### src/rtl/serial_magnitude_compare_pkg.sv
// rtl/serial_magnitude_compare_pkg.sv - shared codes, FSM state type and cascade normalisation
package serial_cmp_pkg;

  localparam logic [2:0] CMP_GT   = 3'b100;
  localparam logic [2:0] CMP_LT   = 3'b010;
  localparam logic [2:0] CMP_EQ   = 3'b001;
  localparam logic [2:0] CMP_NONE = 3'b000;

  typedef enum logic {
    S_IDLE,
    S_RUN
  } state_t;

  // Only the two strict codes survive; anything else (including 000 and
  // multi-hot patterns) counts as "equal so far".
  function automatic logic [2:0] cmp_norm(input logic [2:0] code);
    case (code)
      CMP_GT:  return CMP_GT;
      CMP_LT:  return CMP_LT;
      default: return CMP_EQ;
    endcase
  endfunction

endpackage

### src/rtl/serial_magnitude_compare_if.sv
// rtl/serial_magnitude_compare_if.sv - start/operand/result bundle for the serial comparator
interface serial_magnitude_compare_if #(
  parameter int WIDTH = 16
);

  logic             iStart;
  logic [WIDTH-1:0] iData_a;
  logic [WIDTH-1:0] iData_b;
  logic [2:0]       iData;
  logic             oBusy;
  logic             oDone;
  logic [2:0]       oData;

  // Requester side: issues operands, watches the result.
  modport master (
    output iStart, iData_a, iData_b, iData,
    input  oBusy, oDone, oData
  );

  // Comparator side.
  modport slave (
    input  iStart, iData_a, iData_b, iData,
    output oBusy, oDone, oData
  );

endinterface

### src/rtl/serial_magnitude_compare_nibble.sv
// rtl/serial_magnitude_compare_nibble.sv - combinational 4-bit cascade comparator stage
module nibble_cascade_cmp
  import serial_cmp_pkg::*;
(
  input  logic [3:0] i_a,
  input  logic [3:0] i_b,
  input  logic [2:0] i_casc,
  output logic [2:0] o_code
);

  logic [2:0] w_casc;

  assign w_casc = cmp_norm(i_casc);

  // A differing nibble decides on its own; equal nibbles pass the lower result through.
  always_comb begin
    o_code = w_casc;
    if (i_a > i_b) begin
      o_code = CMP_GT;
    end else if (i_a < i_b) begin
      o_code = CMP_LT;
    end
  end

endmodule

### src/rtl/serial_magnitude_compare.sv
// rtl/serial_magnitude_compare.sv - nibble-serial unsigned magnitude comparator, LSB nibble first
module serial_magnitude_compare
  import serial_cmp_pkg::*;
#(
  parameter int WIDTH = 16
) (
  input  logic                      iClk,
  input  logic                      iRst_n,
  serial_magnitude_compare_if.slave bus
);

  localparam int NIBBLES = WIDTH / 4;
  localparam int CW      = (NIBBLES > 1) ? $clog2(NIBBLES) : 1;
  localparam logic [CW-1:0] K_LAST = CW'(NIBBLES - 1);

  state_t           r_state;
  state_t           w_state_nxt;
  logic [WIDTH-1:0] r_sa;
  logic [WIDTH-1:0] r_sb;
  logic [2:0]       r_c;
  logic [CW-1:0]    r_k;
  logic             r_busy;
  logic             r_done;
  logic [2:0]       r_data;

  logic             w_load;
  logic             w_step;
  logic             w_last;
  logic [2:0]       w_stage;

  nibble_cascade_cmp u_stage (
    .i_a    (r_sa[3:0]),
    .i_b    (r_sb[3:0]),
    .i_casc (r_c),
    .o_code (w_stage)
  );

  // State register.
  always_ff @(posedge iClk or negedge iRst_n) begin
    if (!iRst_n) begin
      r_state <= S_IDLE;
    end else begin
      r_state <= w_state_nxt;
    end
  end

  // Next state: start only from IDLE, leave RUN after the most significant nibble.
  always_comb begin
    w_state_nxt = r_state;
    case (r_state)
      S_IDLE: if (bus.iStart) w_state_nxt = S_RUN;
      S_RUN:  if (r_k == K_LAST) w_state_nxt = S_IDLE;
      default: w_state_nxt = S_IDLE;
    endcase
  end

  // Datapath strobes decoded from the current state.
  always_comb begin
    w_load = 1'b0;
    w_step = 1'b0;
    w_last = 1'b0;
    case (r_state)
      S_IDLE: w_load = bus.iStart;
      S_RUN: begin
        w_step = 1'b1;
        w_last = (r_k == K_LAST);
      end
      default: ;
    endcase
  end

  // Operand shifters, cascade register, counter and registered outputs.
  always_ff @(posedge iClk or negedge iRst_n) begin
    if (!iRst_n) begin
      r_sa   <= '0;
      r_sb   <= '0;
      r_c    <= CMP_EQ;
      r_k    <= '0;
      r_busy <= 1'b0;
      r_done <= 1'b0;
      r_data <= CMP_NONE;
    end else begin
      r_done <= 1'b0;
      if (w_load) begin
        r_sa   <= bus.iData_a;
        r_sb   <= bus.iData_b;
        r_c    <= cmp_norm(bus.iData);
        r_k    <= '0;
        r_busy <= 1'b1;
      end else if (w_step) begin
        if (w_last) begin
          r_data <= w_stage;
          r_done <= 1'b1;
          r_busy <= 1'b0;
        end else begin
          r_c  <= w_stage;
          r_sa <= r_sa >> 4;
          r_sb <= r_sb >> 4;
          r_k  <= r_k + CW'(1);
        end
      end
    end
  end

  assign bus.oBusy = r_busy;
  assign bus.oDone = r_done;
  assign bus.oData = r_data;

endmodule

### src/flat_wrapper.sv
// flat-port wrapper written by rule: the top's interface ports become plain ports
module serial_magnitude_compare_flat import serial_cmp_pkg::*;
#(
  parameter int WIDTH = 16
)
  (iClk, iRst_n, bus_iStart, bus_iData_a, bus_iData_b, bus_iData, bus_oBusy, bus_oDone, bus_oData);
  serial_magnitude_compare_if #(.WIDTH(WIDTH)) bus_i ();
  input  logic iClk;
  input  logic iRst_n;
  input wire logic [$bits(bus_i.iStart)-1:0] bus_iStart;
  input wire logic [$bits(bus_i.iData_a)-1:0] bus_iData_a;
  input wire logic [$bits(bus_i.iData_b)-1:0] bus_iData_b;
  input wire logic [$bits(bus_i.iData)-1:0] bus_iData;
  output wire logic [$bits(bus_i.oBusy)-1:0] bus_oBusy;
  output wire logic [$bits(bus_i.oDone)-1:0] bus_oDone;
  output wire logic [$bits(bus_i.oData)-1:0] bus_oData;
  assign bus_i.iStart = bus_iStart;
  assign bus_i.iData_a = bus_iData_a;
  assign bus_i.iData_b = bus_iData_b;
  assign bus_i.iData = bus_iData;
  assign bus_oBusy = bus_i.oBusy;
  assign bus_oDone = bus_i.oDone;
  assign bus_oData = bus_i.oData;
  serial_magnitude_compare #(.WIDTH(WIDTH)) u_core (.iClk(iClk), .iRst_n(iRst_n), .bus(bus_i));
endmodule
### config.mk
export PLATFORM = asap7
export DESIGN_NAME = serial_magnitude_compare_flat
export DESIGN_NICKNAME = d
export VERILOG_FILES = /design/src/rtl/serial_magnitude_compare_pkg.sv /design/src/rtl/serial_magnitude_compare_if.sv /design/src/rtl/serial_magnitude_compare_nibble.sv /design/src/rtl/serial_magnitude_compare.sv /design/src/flat_wrapper.sv
export SDC_FILE = /design/constraint.sdc
export NUM_CORES = 1
export LEC_CHECK = 0
export ABC_CLOCK_PERIOD_IN_PS = 270
export BUFFER_PORTS_ARGS = -buffer_cell BUFx2_ASAP7_75t_R
export CAP_MARGIN = 40
export CORE_ASPECT_RATIO = 2
export CORE_MARGIN = 2
export CORE_UTILIZATION = 51
export CORNER = TC
export CTS_CLUSTER_DIAMETER = 20
export DETAILED_ROUTE_END_ITERATION = 7
export GPL_TIMING_DRIVEN = 1
export PLACE_DENSITY_LB_ADDON = 0.25
export SYNTH_ARGS = -nofsm -noshare
export SYNTH_HDL_FRONTEND = slang
export SYNTH_SLANG_ARGS = --single-unit
export TNS_END_PERCENT = 100
### constraint.sdc
# times in ps, capacitances in fF
create_clock -name iClk -period 270 [get_ports iClk]
set_input_delay 27 -clock iClk [delete_from_list [all_inputs] [get_ports iClk]]
set_output_delay 27 -clock iClk [all_outputs]
set_load 2 [all_outputs]
== After elaboration in Yosys (flattened, before gate mapping) ==
Cells that the tools add are included.
Storage, ports and cells
  register bits after elaboration: 43
  output and inout port bits: 5
  input port bits: 38
  logic and storage cells: 52
Cells by class
  add/sub/neg operators: 1
  reductions and logical operators: 5
  bitwise logic cells: 2
  mux-type cells: 28
  magnitude comparators: 2
  equality and inequality tests: 6
Operators with widths (count)
  16-bit 2-to-1 mux: 6
  3-bit 2-to-1 mux: 5
  3-bit case mux with 2 select lines: 2
  1-bit 2-to-1 mux: 11
  3-bit by 2-bit == test with 1-bit output (second input constant): 2
  3-bit == test (second input constant): 2
  2-bit 2-to-1 mux: 3
  4-bit > comparator: 1
  4-bit less-than comparator: 1
  2-bit AND reduction: 2
  2-bit nonzero test: 2
  3-bit AND reduction: 1
  2-bit by 1-bit adder with 2-bit output (second input constant): 1
  2-bit == test (second input constant): 1
  2-bit by 1-bit != test with 1-bit output (second input constant): 1
  1-bit NOT: 2
  1-bit case mux with 2 select lines: 1

== Logic depth before layout (Yosys ltp) ==
Gate-level depths: netlist (run 1).
  word-level depth: 7
  gate-level depth with buffers: 7
  depth with buffers taken out: 5

== Modules after synthesis ==
Synthesis (run 1) repeated with hierarchy kept, for this count alone.
Second synthesis, totals
  cell total of the unflattened synthesis: 226
  area, all modules: 34.394 µm²
Modules (own cells, without submodules)
  serial_magnitude_compare: cells each 204, seq. area each 16.300 µm², area each 31.857 µm², instances 1
  nibble_cascade_cmp: cells each 22, seq. area each 0.000 µm², area each 2.537 µm², instances 1

== Worst setup path after synthesis (run 1) ==
No wires, ideal clock.
  kind: flip-flop to flip-flop
  from: register u_core.r_state
  to: register u_core.r_sa[3]
  stages on the path, launching flop included: 8
  setup time: 26.1 ps
  period minus slack after synthesis: 273.6 ps
  arrival time: 247.5 ps
  path buffers: 2
  required time: 243.9 ps
  setup slack: -3.6 ps
  path through: DFFASRHQNx1 > OR3x1 > BUFx3 > OAI21x1 > INVx3 > BUFx3 > OA211x2 > AOI21x1
On the way
  cells in the longest elaborated chain, start to end: 3
  elaborated cells on any way between the ends: 7
  those cells by class: eq/ne: 1; mux: 4; reduce/logical: 2
RTL lines
  from (decl): RTL line serial_magnitude_compare.sv:16  | state_t r_state;
  from (signal assigned): RTL line serial_magnitude_compare.sv:43  | r_state <= w_state_nxt;
  1-bit 2-to-1 mux: RTL line serial_magnitude_compare.sv:62  | case (r_state)
  2-bit by 1-bit != test with 1-bit output (no line) / 2-bit nonzero test (equally long branches)
  2-bit AND reduction (no line)
  to (signal assigned): RTL line serial_magnitude_compare.sv:85  | r_sa <= bus.iData_a;
  to (signal assigned): RTL line serial_magnitude_compare.sv:97  | r_sa <= r_sa >> 4;
  to (decl): RTL line serial_magnitude_compare.sv:18  | logic [WIDTH-1:0] r_sa;
Several ways; a longest one is shown, not always the timed one.
A chain may end at the register's enable or synchronous reset.

== Worst setup path in the final report (run 1) ==
  from: register u_core.r_state
  to: register u_core.r_sa[0]
The elaborated chain is that of the path after synthesis.

==> impl_metrics.ini, run 1 <==
[status]
outcome = finished with violations
violated_checks = hold timing

[pwr]
cellLeakagePower_uw = 0.0240
power_per_cell_area_nw_per_um2 = 25600
totalPowerFinal_uw = 1030
max-vdd-ir-drop_uv = 13800

[die]
die_y_um = 15.1
coreArea_um2 = 59.5
floorplan.rows = 40
initial_core_util = 0.531
die_area_um2 = 145
horiz_die_dim_um = 9.57
boundaryPins = 43

[timing]
timing.setup.tns_ps = 0
timing.final.max_slew_violations = 0
timing.final.crit_period_ps = 260
slew_headroom = 0.390
clock_skew_ps = 3.64
final_hold_viol_count = 1
clock.fmax_ghz = 3.85
setup_viol = 0
layout_worst_path_cycle_share = 0.963
finalWorstSetupSlack_ps = 9.97
tightestPinTransition_ps = 195
grt_setup_unrepaired = no
hold-worst-slack_ps = -0.0307

[clock_network]
ctsHtreeMaxLevel = 2
clock_sinks = 43
clock_tree_from_tritoncts = done
clockRootBuffer = BUFx4
max-clock-path-buffers = 2
postCtsSetupRepairBufs = 0
cts_made_buffers = 5
worst_skew_pair.late_latency_ps = 56
cts_resized = 0
cts.hold.buffers_added = 8
clkTransAtPathRegs_ps = 24

[synth]
synth.ff_latch_count = 43
postSynthAreaPerCell_um2 = 0.155
syn_area_um2 = 31.6
synth_cells = 204
post_synth_main_area_contributors = DFFASRHQNx1, NAND2x1, OA211x2, AOI21x1, AO32x1
yosysUniqueCellTypes = 23
synthesis.yosys.warnings = 1
synthDominantAreaCellType = DFFASRHQNx1
synthDominantCellAreaShare = 0.516
synth.yosys.seq_area_share = 0.516

[finish]
n_antenna_cell = 0
layoutNonFillerInstCount = 381
finalNetCount = 338
syn_to_final_growth_pct = 27.4
layout.cells.most_common = BUFx2
mostFrequentLayoutCells = BUFx2, DFFASRHQNx1, TIEHIx1
drive_above_1_share = 0.355

[worst_setup_path]
slowest_cell_on_crit_path = DFFASRHQNx1
worst_ep_required_time_ps = 308
worst-path-buf-inv = 3
timing.critical_path.arrival_ps = 298
critPathTopFamily = compound AO/OA/AOI/OAI gates
cp_max_fo = 26
worstSetupPathType = flop to flop
cell_by_cell_trace_of_the_critical_path = BUFx3, INVx1, OAI21x1, INVx3, OA211x2, AOI21x1
setup.worst_path.start_class = flop
worst_path_largest_cell_delay_ps = 74
critical_path_capture_point_type = flop

[global_route]
number_of_global_route_vias_before_repair = 2063
grt_pass1_wl_um = 979
pin_count_of_the_biggest_net_entering_global_routing = 44
overflow = 0
track_usage = 0.0526

[worst_hold_path]
timing.hold.worst.class = input port to asynchronous set/reset pin

[drt]
postRouteAntennaNets = 0
number_of_iterations_in_the_first_detailed_routing_pass = 4
post-route-drc-count = 0
drt-initial-drc-count = 72
route.detailed.wl_per_inst_um = 1.56
overall_via_count_from_detail_route = 2195
viasPerCell = 5.76
routed_wirelength_um = 594

[place]
post-place-cells = 365
detailed_place_hpwl_um = 455
buffer_ports.inserted = 42
routabilityCongestion = 0.512
post-place-ws_ps = 11.2

[run]
drv_cap = 0
==> registers in the layout, indices dropped and copies added, names as in the netlist <==
name and flops:
u_core.bus.oBusy 1, u_core.r_sb 16, u_core.bus.oDone 1, u_core.bus.oData 3, u_core.r_state 1, u_core.r_k 2, u_core.r_c 3, u_core.r_sa 16
==> final cells by class <==
| cell class | count | area [um^2] |
|---|---|---|
| tie | 43 | 1.88 |
| timing repair buffer | 60 | 4.69 |
| tap | 80 | 2.33 |
| clock buffer | 8 | 0.860 |
| multi-input combinational | 123 | 13.1 |
| fill | 328 | 19.2 |
| inverter | 24 | 1.08 |
| sequential | 43 | 16.3 |
==> metal layers <==
layer,vias up,routed length [um],global-route usage
M7,-,0,0
M6,0,0,0
M5,0,41,0.0290
M4,28,44,0.0203
M3,111,310,0.106
M2,1204,198,0.102
M1,852,-,-
==> metrics by stage <==
step / utilization / instance area, um^2
after CTS: 0.677 / 40.3
after detailed placement: 0.653 / 38.8
after global placement: 0.653 / 38.8
after global routing: 0.677 / 40.3
final: 0.677 / 40.3
after floorplan: - / 33.5
==> where the power goes <==
group	leakage, uW	switching, uW	internal [uW]	total (uW)
Sequential	0.00744	67.6	321	388
Combinational	0.0156	264	264	528
Clock	0.00104	57.4	56.3	114
==> final timing paths <==
| check | startpoint | endpoint | slack (ps) | cells after the start |
|---|---|---|---|---|
| worst max register to register | u_core.r_state | u_core.r_sa[0] | 10 | 6 |
| min in group iClk | bus_iData_a[12] | u_core.r_sa[12] | 8 | 3 |
| worst min register to register | u_core.r_sa[10] | u_core.r_sa[10] | 56 | 1 |
| worst max-delay path | u_core.r_state | u_core.r_sa[0] | 10 | 6 |
| max in group asynchronous | iRst_n | u_core.r_c[0] | 195 | 1 |
| worst min-delay path | iRst_n | u_core.bus.oData[1] | -0.03 | 1 |
==> kinds of logic after synthesis <==
group,count (synthesis),synth area share
XOR/XNOR,4,0.0203
AND/OR/NAND/NOR,48,0.133
other,1,0.00138
AO/OA/AOI/OAI,71,0.262
flip-flops,43,0.516
buffers and inverters,37,0.0673
==> synth_stat cells <==
| master | instances |
|---|---|
| BUFx2 | 10 |
| XNOR2x2 | 4 |
| OA211x2 | 24 |
| DFFASRHQNx1 | 43 |
| AO32x1 | 11 |
| INVx1 | 23 |
| AO21x1 | 4 |
| BUFx6f | 1 |
| OR2x2 | 1 |
| BUFx3 | 2 |
| OR3x1 | 4 |
| OA21x2 | 4 |
| AO211x2 | 1 |
| AND3x1 | 4 |
| NOR2x1 | 2 |
| OAI22x1 | 2 |
| OAI21x1 | 2 |
| AND4x1 | 1 |
| TIEHIx1 | 1 |
| AND2x2 | 4 |
| INVx3 | 1 |
| NAND2x1 | 32 |
| AOI21x1 | 23 |
Note: power is estimated with default switching activity, not from simulation.
==> run 2: changes to the inputs <==
Settings changed: CELL_PAD_IN_SITES_DETAIL_PLACEMENT from default to 1, CELL_PAD_IN_SITES_GLOBAL_PLACEMENT from default to 2, CORE_UTILIZATION 51 to 34.
==> run 2 against run 1 <==
The flow now finishes without violations. Via count grew 2.5%. Clock skew shrank 0.32 ps. Sequential share of layout area shrank 1.1 points. Design area grew 2.7%.
==> impl_metrics.ini, run 2 (synthesis results as in run 1) <==
[status]
outcome = finished clean

[timing]
tightestPinTransition_ps = 78.0
timing.setup.tns_ps = 0
slew_headroom = 0.756
hold-worst-slack_ps = 8.07
setup_viol = 0
final_hold_viol_count = 0
layout_worst_path_cycle_share = 0.952
grt_setup_unrepaired = no
timing.final.crit_period_ps = 257
finalWorstSetupSlack_ps = 13.0
timing.final.max_slew_violations = 0
clock.fmax_ghz = 3.89
clock_skew_ps = 3.31

[clock_network]
postCtsSetupRepairBufs = 0
clkTransAtPathRegs_ps = 24
ctsHtreeMaxLevel = 2
clock_sinks = 43
clock_tree_from_tritoncts = done
cts_made_buffers = 5
cts_resized = 0
clockRootBuffer = BUFx4
worst_skew_pair.late_latency_ps = 56
cts.hold.buffers_added = 12
max-clock-path-buffers = 2

[die]
boundaryPins = 43
initial_core_util = 0.354
floorplan.rows = 49
die_y_um = 17.6
die_area_um2 = 191
horiz_die_dim_um = 10.8
coreArea_um2 = 89.3

[drt]
postRouteAntennaNets = 0
drt-initial-drc-count = 39
post-route-drc-count = 0
overall_via_count_from_detail_route = 2249
number_of_iterations_in_the_first_detailed_routing_pass = 2
routed_wirelength_um = 686
viasPerCell = 5.54
route.detailed.wl_per_inst_um = 1.69

[worst_setup_path]
worstSetupPathType = flop to flop
cp_max_fo = 26
worst_path_largest_cell_delay_ps = 81
worst_ep_required_time_ps = 309
timing.critical_path.arrival_ps = 296
setup.worst_path.start_class = flop
critical_path_capture_point_type = flop
slowest_cell_on_crit_path = DFFASRHQNx1
cell_by_cell_trace_of_the_critical_path = OR3x1, OAI21x1, INVx3, OA211x2, AOI21x1

[pwr]
cellLeakagePower_uw = 0.0247
power_per_cell_area_nw_per_um2 = 25000
max-vdd-ir-drop_uv = 5670

[finish]
syn_to_final_growth_pct = 30.9
drive_above_1_share = 0.370
area_of_the_multi_input_gates_um2 = 13.1
n_antenna_cell = 0
mostFrequentLayoutCells = BUFx2, DFFASRHQNx1, TIEHIx1
reg_top3 = u_core.r_sa: 16 flops, u_core.r_sb: 16 flops
layoutNonFillerInstCount = 406
layout.cells.most_common = BUFx2
layout.area.seq_um2 = 16.3
fillers = 608
finalNetCount = 345

[global_route]
track_usage = 0.0460
pin_count_of_the_biggest_net_entering_global_routing = 37
number_of_global_route_vias_before_repair = 2151
overflow = 0
grt_pass1_wl_mm = 1.09

[place]
detailed_place_hpwl_um = 524
post-place-cells = 386
routabilityCongestion = 0.548
buffer_ports.inserted = 42
post-place-ws_ps = 9.48

[run]
drv_cap = 0

[worst_hold_path]
timing.hold.worst.class = input port to flop
-- run 2: changes by cell type in the layout (fill, tap and decap cells not counted) --
| cell | delta |
|---|---|
| BUFx2 | +4 |
| BUFx3 | +3 |
-- run 2: path summary, 6_finish.rpt --
check / cells after the start / startpoint / slack (ps) / to
setup / recovery: 5 / u_core.r_state / 13 / u_core.r_sb[11]
hold / removal: 3 / bus_iData_a[13] / 8 / u_core.r_sa[13]
setup reg to reg: 5 / u_core.r_state / 13 / u_core.r_sb[11]
hold reg to reg: 1 / u_core.r_sb[6] / 56 / u_core.r_sb[6]
max in group asynchronous: 5 / iRst_n / 194 / u_core.bus.oBusy
min in group asynchronous: 4 / iRst_n / 11 / u_core.r_c[0]
-- run 2: through the flow --
stage | power, uW | utilization | area (um^2)
floorplan | 848 | - | 33.5
global placement | 921 | 0.444 | 39.6
detailed placement | 930 | 0.444 | 39.6
CTS | 1050 | 0.463 | 41.4
global route | 1080 | 0.463 | 41.4
finish | 1040 | 0.463 | 41.4
-- run 2: layer usage --
layer	vias to the layer above	wire (um)	track usage
M5	0	33	0.0191
M6	0	0	0
M7	-	0	0
M2	1274	220	0.0821
M3	81	377	0.100
M4	28	54	0.0213
M1	866	-	-
-- run 2: power breakdown --
part | total, uW | switching, uW | leakage, uW | internal, uW
clock network | 115 | 58.5 | 0.00104 | 56.3
registers | 389 | 68.9 | 0.00744 | 321
logic | 532 | 266 | 0.0162 | 265
-- run 2: final cells by class --
type                    instances  share of cell area
clock buffers                   8              0.0208
inverters                      24              0.0261
multi-input cells             123               0.318
flip-flops and latches         43               0.394
well taps                      98              0.0691
tie cells                      43              0.0455
repair buffers                 67               0.127
-- run 2: critical path, delay by kind of cell, from the launching register on --
family	cells	cell delay, ps
AO/OA/AOI/OAI	3	80
buffers and inverters	1	30
flip-flops	1	81
AND/OR/NAND/NOR	1	43
==> run 3: changes to the inputs <==
Settings changed: BUFFER_PORTS_ARGS -buffer_cell BUFx2_ASAP7_75t_R to default, CORE_UTILIZATION 34 to 38, DONT_BUFFER_PORTS from default to 1.
==> run 3 against run 2 <==
The flow now finishes with violations (hold timing). Sequential share of layout area grew 0.91 points. First-iteration DRC count is 21% higher. Largest cell class unchanged. Clock power up 9.6%. Clock skew up 0.33 ps. Die area down 7.4%.
==> impl_metrics.ini, run 3 (synthesis results as in run 1) <==
[timing]
tightestPinTransition_ps = 196
clock.fmax_ghz = 3.88
timing.setup.tns_ps = 0
hold-worst-slack_ps = -1.43
slew_headroom = 0.389
setup_viol = 0
final_hold_viol_count = 1
timing.final.crit_period_ps = 258
clock_skew_ps = 3.64
layout_worst_path_cycle_share = 0.954
grt_setup_unrepaired = no
timing.final.max_slew_violations = 0

[finish]
syn_to_final_growth_pct = 27.9
post_layout_instance_area_um2 = 40.4
reg_top3 = u_core.r_sa: 16 flops, u_core.r_sb: 16 flops
layout.area.seq_um2 = 16.3
fillers = 530
finalNetCount = 333
drive_above_1_share = 0.345
area_of_the_multi_input_gates_um2 = 13.1
mostFrequentLayoutCells = BUFx2, DFFASRHQNx1, TIEHIx1
layout.cells.most_common = BUFx2
layout.core_utilization = 0.500
n_antenna_cell = 0
layoutNonFillerInstCount = 390

[drt]
route.detailed.wl_per_inst_um = 1.71
routed_wirelength_um = 668
viasPerCell = 5.57
number_of_iterations_in_the_first_detailed_routing_pass = 4
postRouteAntennaNets = 0
post-route-drc-count = 0
drt-initial-drc-count = 47
overall_via_count_from_detail_route = 2172

[worst_setup_path]
setup.worst_path.start_class = flop
worstSetupPathType = flop to flop
slowest_cell_on_crit_path = DFFASRHQNx1
worst_ep_required_time_ps = 312
critical_path_capture_point_type = flop
worst-r2r-setup-slack_ps = 12
rr_startpoint = u_core.r_state
worst-r2r-cell-count = 5
cell_by_cell_trace_of_the_critical_path = OR3x1, OAI21x1, BUFx6f, AO32x1, BUFx2
worst_path_largest_cell_delay_ps = 76
reg2reg_to = u_core.r_sa[13]
cp_max_fo = 36
timing.critical_path.arrival_ps = 300

[die]
horiz_die_dim_um = 10.4
die_y_um = 16.9
die_area_um2 = 177
coreArea_um2 = 80.9
boundaryPins = 43
floorplan.rows = 47
initial_core_util = 0.391

[clock_network]
clock_sinks = 43
max-clock-path-buffers = 2
cts_made_buffers = 5
cts_resized = 0
worst_skew_pair.late_latency_ps = 58
clockRootBuffer = BUFx4
clkTransAtPathRegs_ps = 25
postCtsSetupRepairBufs = 0
clock_tree_from_tritoncts = done
ctsHtreeMaxLevel = 2

[global_route]
number_of_global_route_vias_before_repair = 2207
track_usage = 0.0485
overflow = 0
pin_count_of_the_biggest_net_entering_global_routing = 44
grt_pass1_wl_mm = 1.09

[pwr]
cellLeakagePower_uw = 0.0241
power_per_cell_area_nw_per_um2 = 25900
max-vdd-ir-drop_uv = 6050
totalPowerFinal_uw = 1050

[place]
buffer_ports.inserted = 0
routabilityCongestion = 0.507
post-place-cells = 337
postPlaceCellArea_um2 = 36.2
detailed_place_hpwl_um = 478

[worst_hold_path]
timing.hold.worst.class = input port to asynchronous set/reset pin

[run]
drv_cap = 0

[status]
violated_checks = hold timing
outcome = finished with violations
## run 3: per-layer routing
metal	global-route usage	share of wire	vias to the layer above	routed length, um
M1	-	-	842	-
M5	0.0241	0.066	0	44
M6	0	0	0	0
M3	0.104	0.53	103	351
M2	0.0824	0.32	1197	211
M4	0.0254	0.091	30	61
M7	0	0	-	0
## run 3: per-stage QoR
step	setup slack [ps]	hold WS, ps
after floorplan	-0.0448	0.332
after global placement	22.5	5.67
after detailed placement	18.4	6.41
after CTS	15.5	0.582
after global routing	4.35	0.234
final	12.4	-1.43
## run 3: critical path, delay by kind of cell, from the launching register on
kind	cells	cell delay [ps]
and+or+nand+nor	1	42
buffers and inverters	2	61
AOI/OAI and AO/OA	2	54
DFF	1	76
## run 3: worst max path at each step
| stage | from | endpoint | slack (ps) | depth (start not counted) |
|---|---|---|---|---|
| 5_1_grt | u_core.r_state | u_core.r_sa[14] | 4 | 5 |
| 6_report | u_core.r_state | u_core.r_sa[13] | 12 | 5 |
| 3_5_place_dp | u_core.r_state | u_core.r_sa[0] | 18 | 5 |
| 4_1_cts | u_core.r_state | u_core.r_sa[14] | 16 | 5 |
| 2_1_floorplan | u_core.r_state | u_core.r_sa[11] | -0.04 | 7 |
| 3_3_place_gp | u_core.r_state | u_core.r_sa[0] | 22 | 5 |
## run 3: cell type report
class | count | area share
sequential | 43 | 0.403
multi-input combinational | 123 | 0.325
timing repair buffer | 55 | 0.107
clock buffer | 7 | 0.0220
clock inverter | 1 | 0.00180
inverter | 24 | 0.0267
tie | 43 | 0.0465
tap | 94 | 0.0678
## run 3: where the power goes
group          switching, uW  internal [uW]  total [uW]
clock network           62.8           62.9         126
logic                    266            266         532
registers               67.3            321         388
## run 3: timing repair
item | 4_1_cts | 5_1_grt
hold endpoints to repair | 78 | 1
endpoints found under the setup margin | 0 | 0
hold buffers | 43 | 2
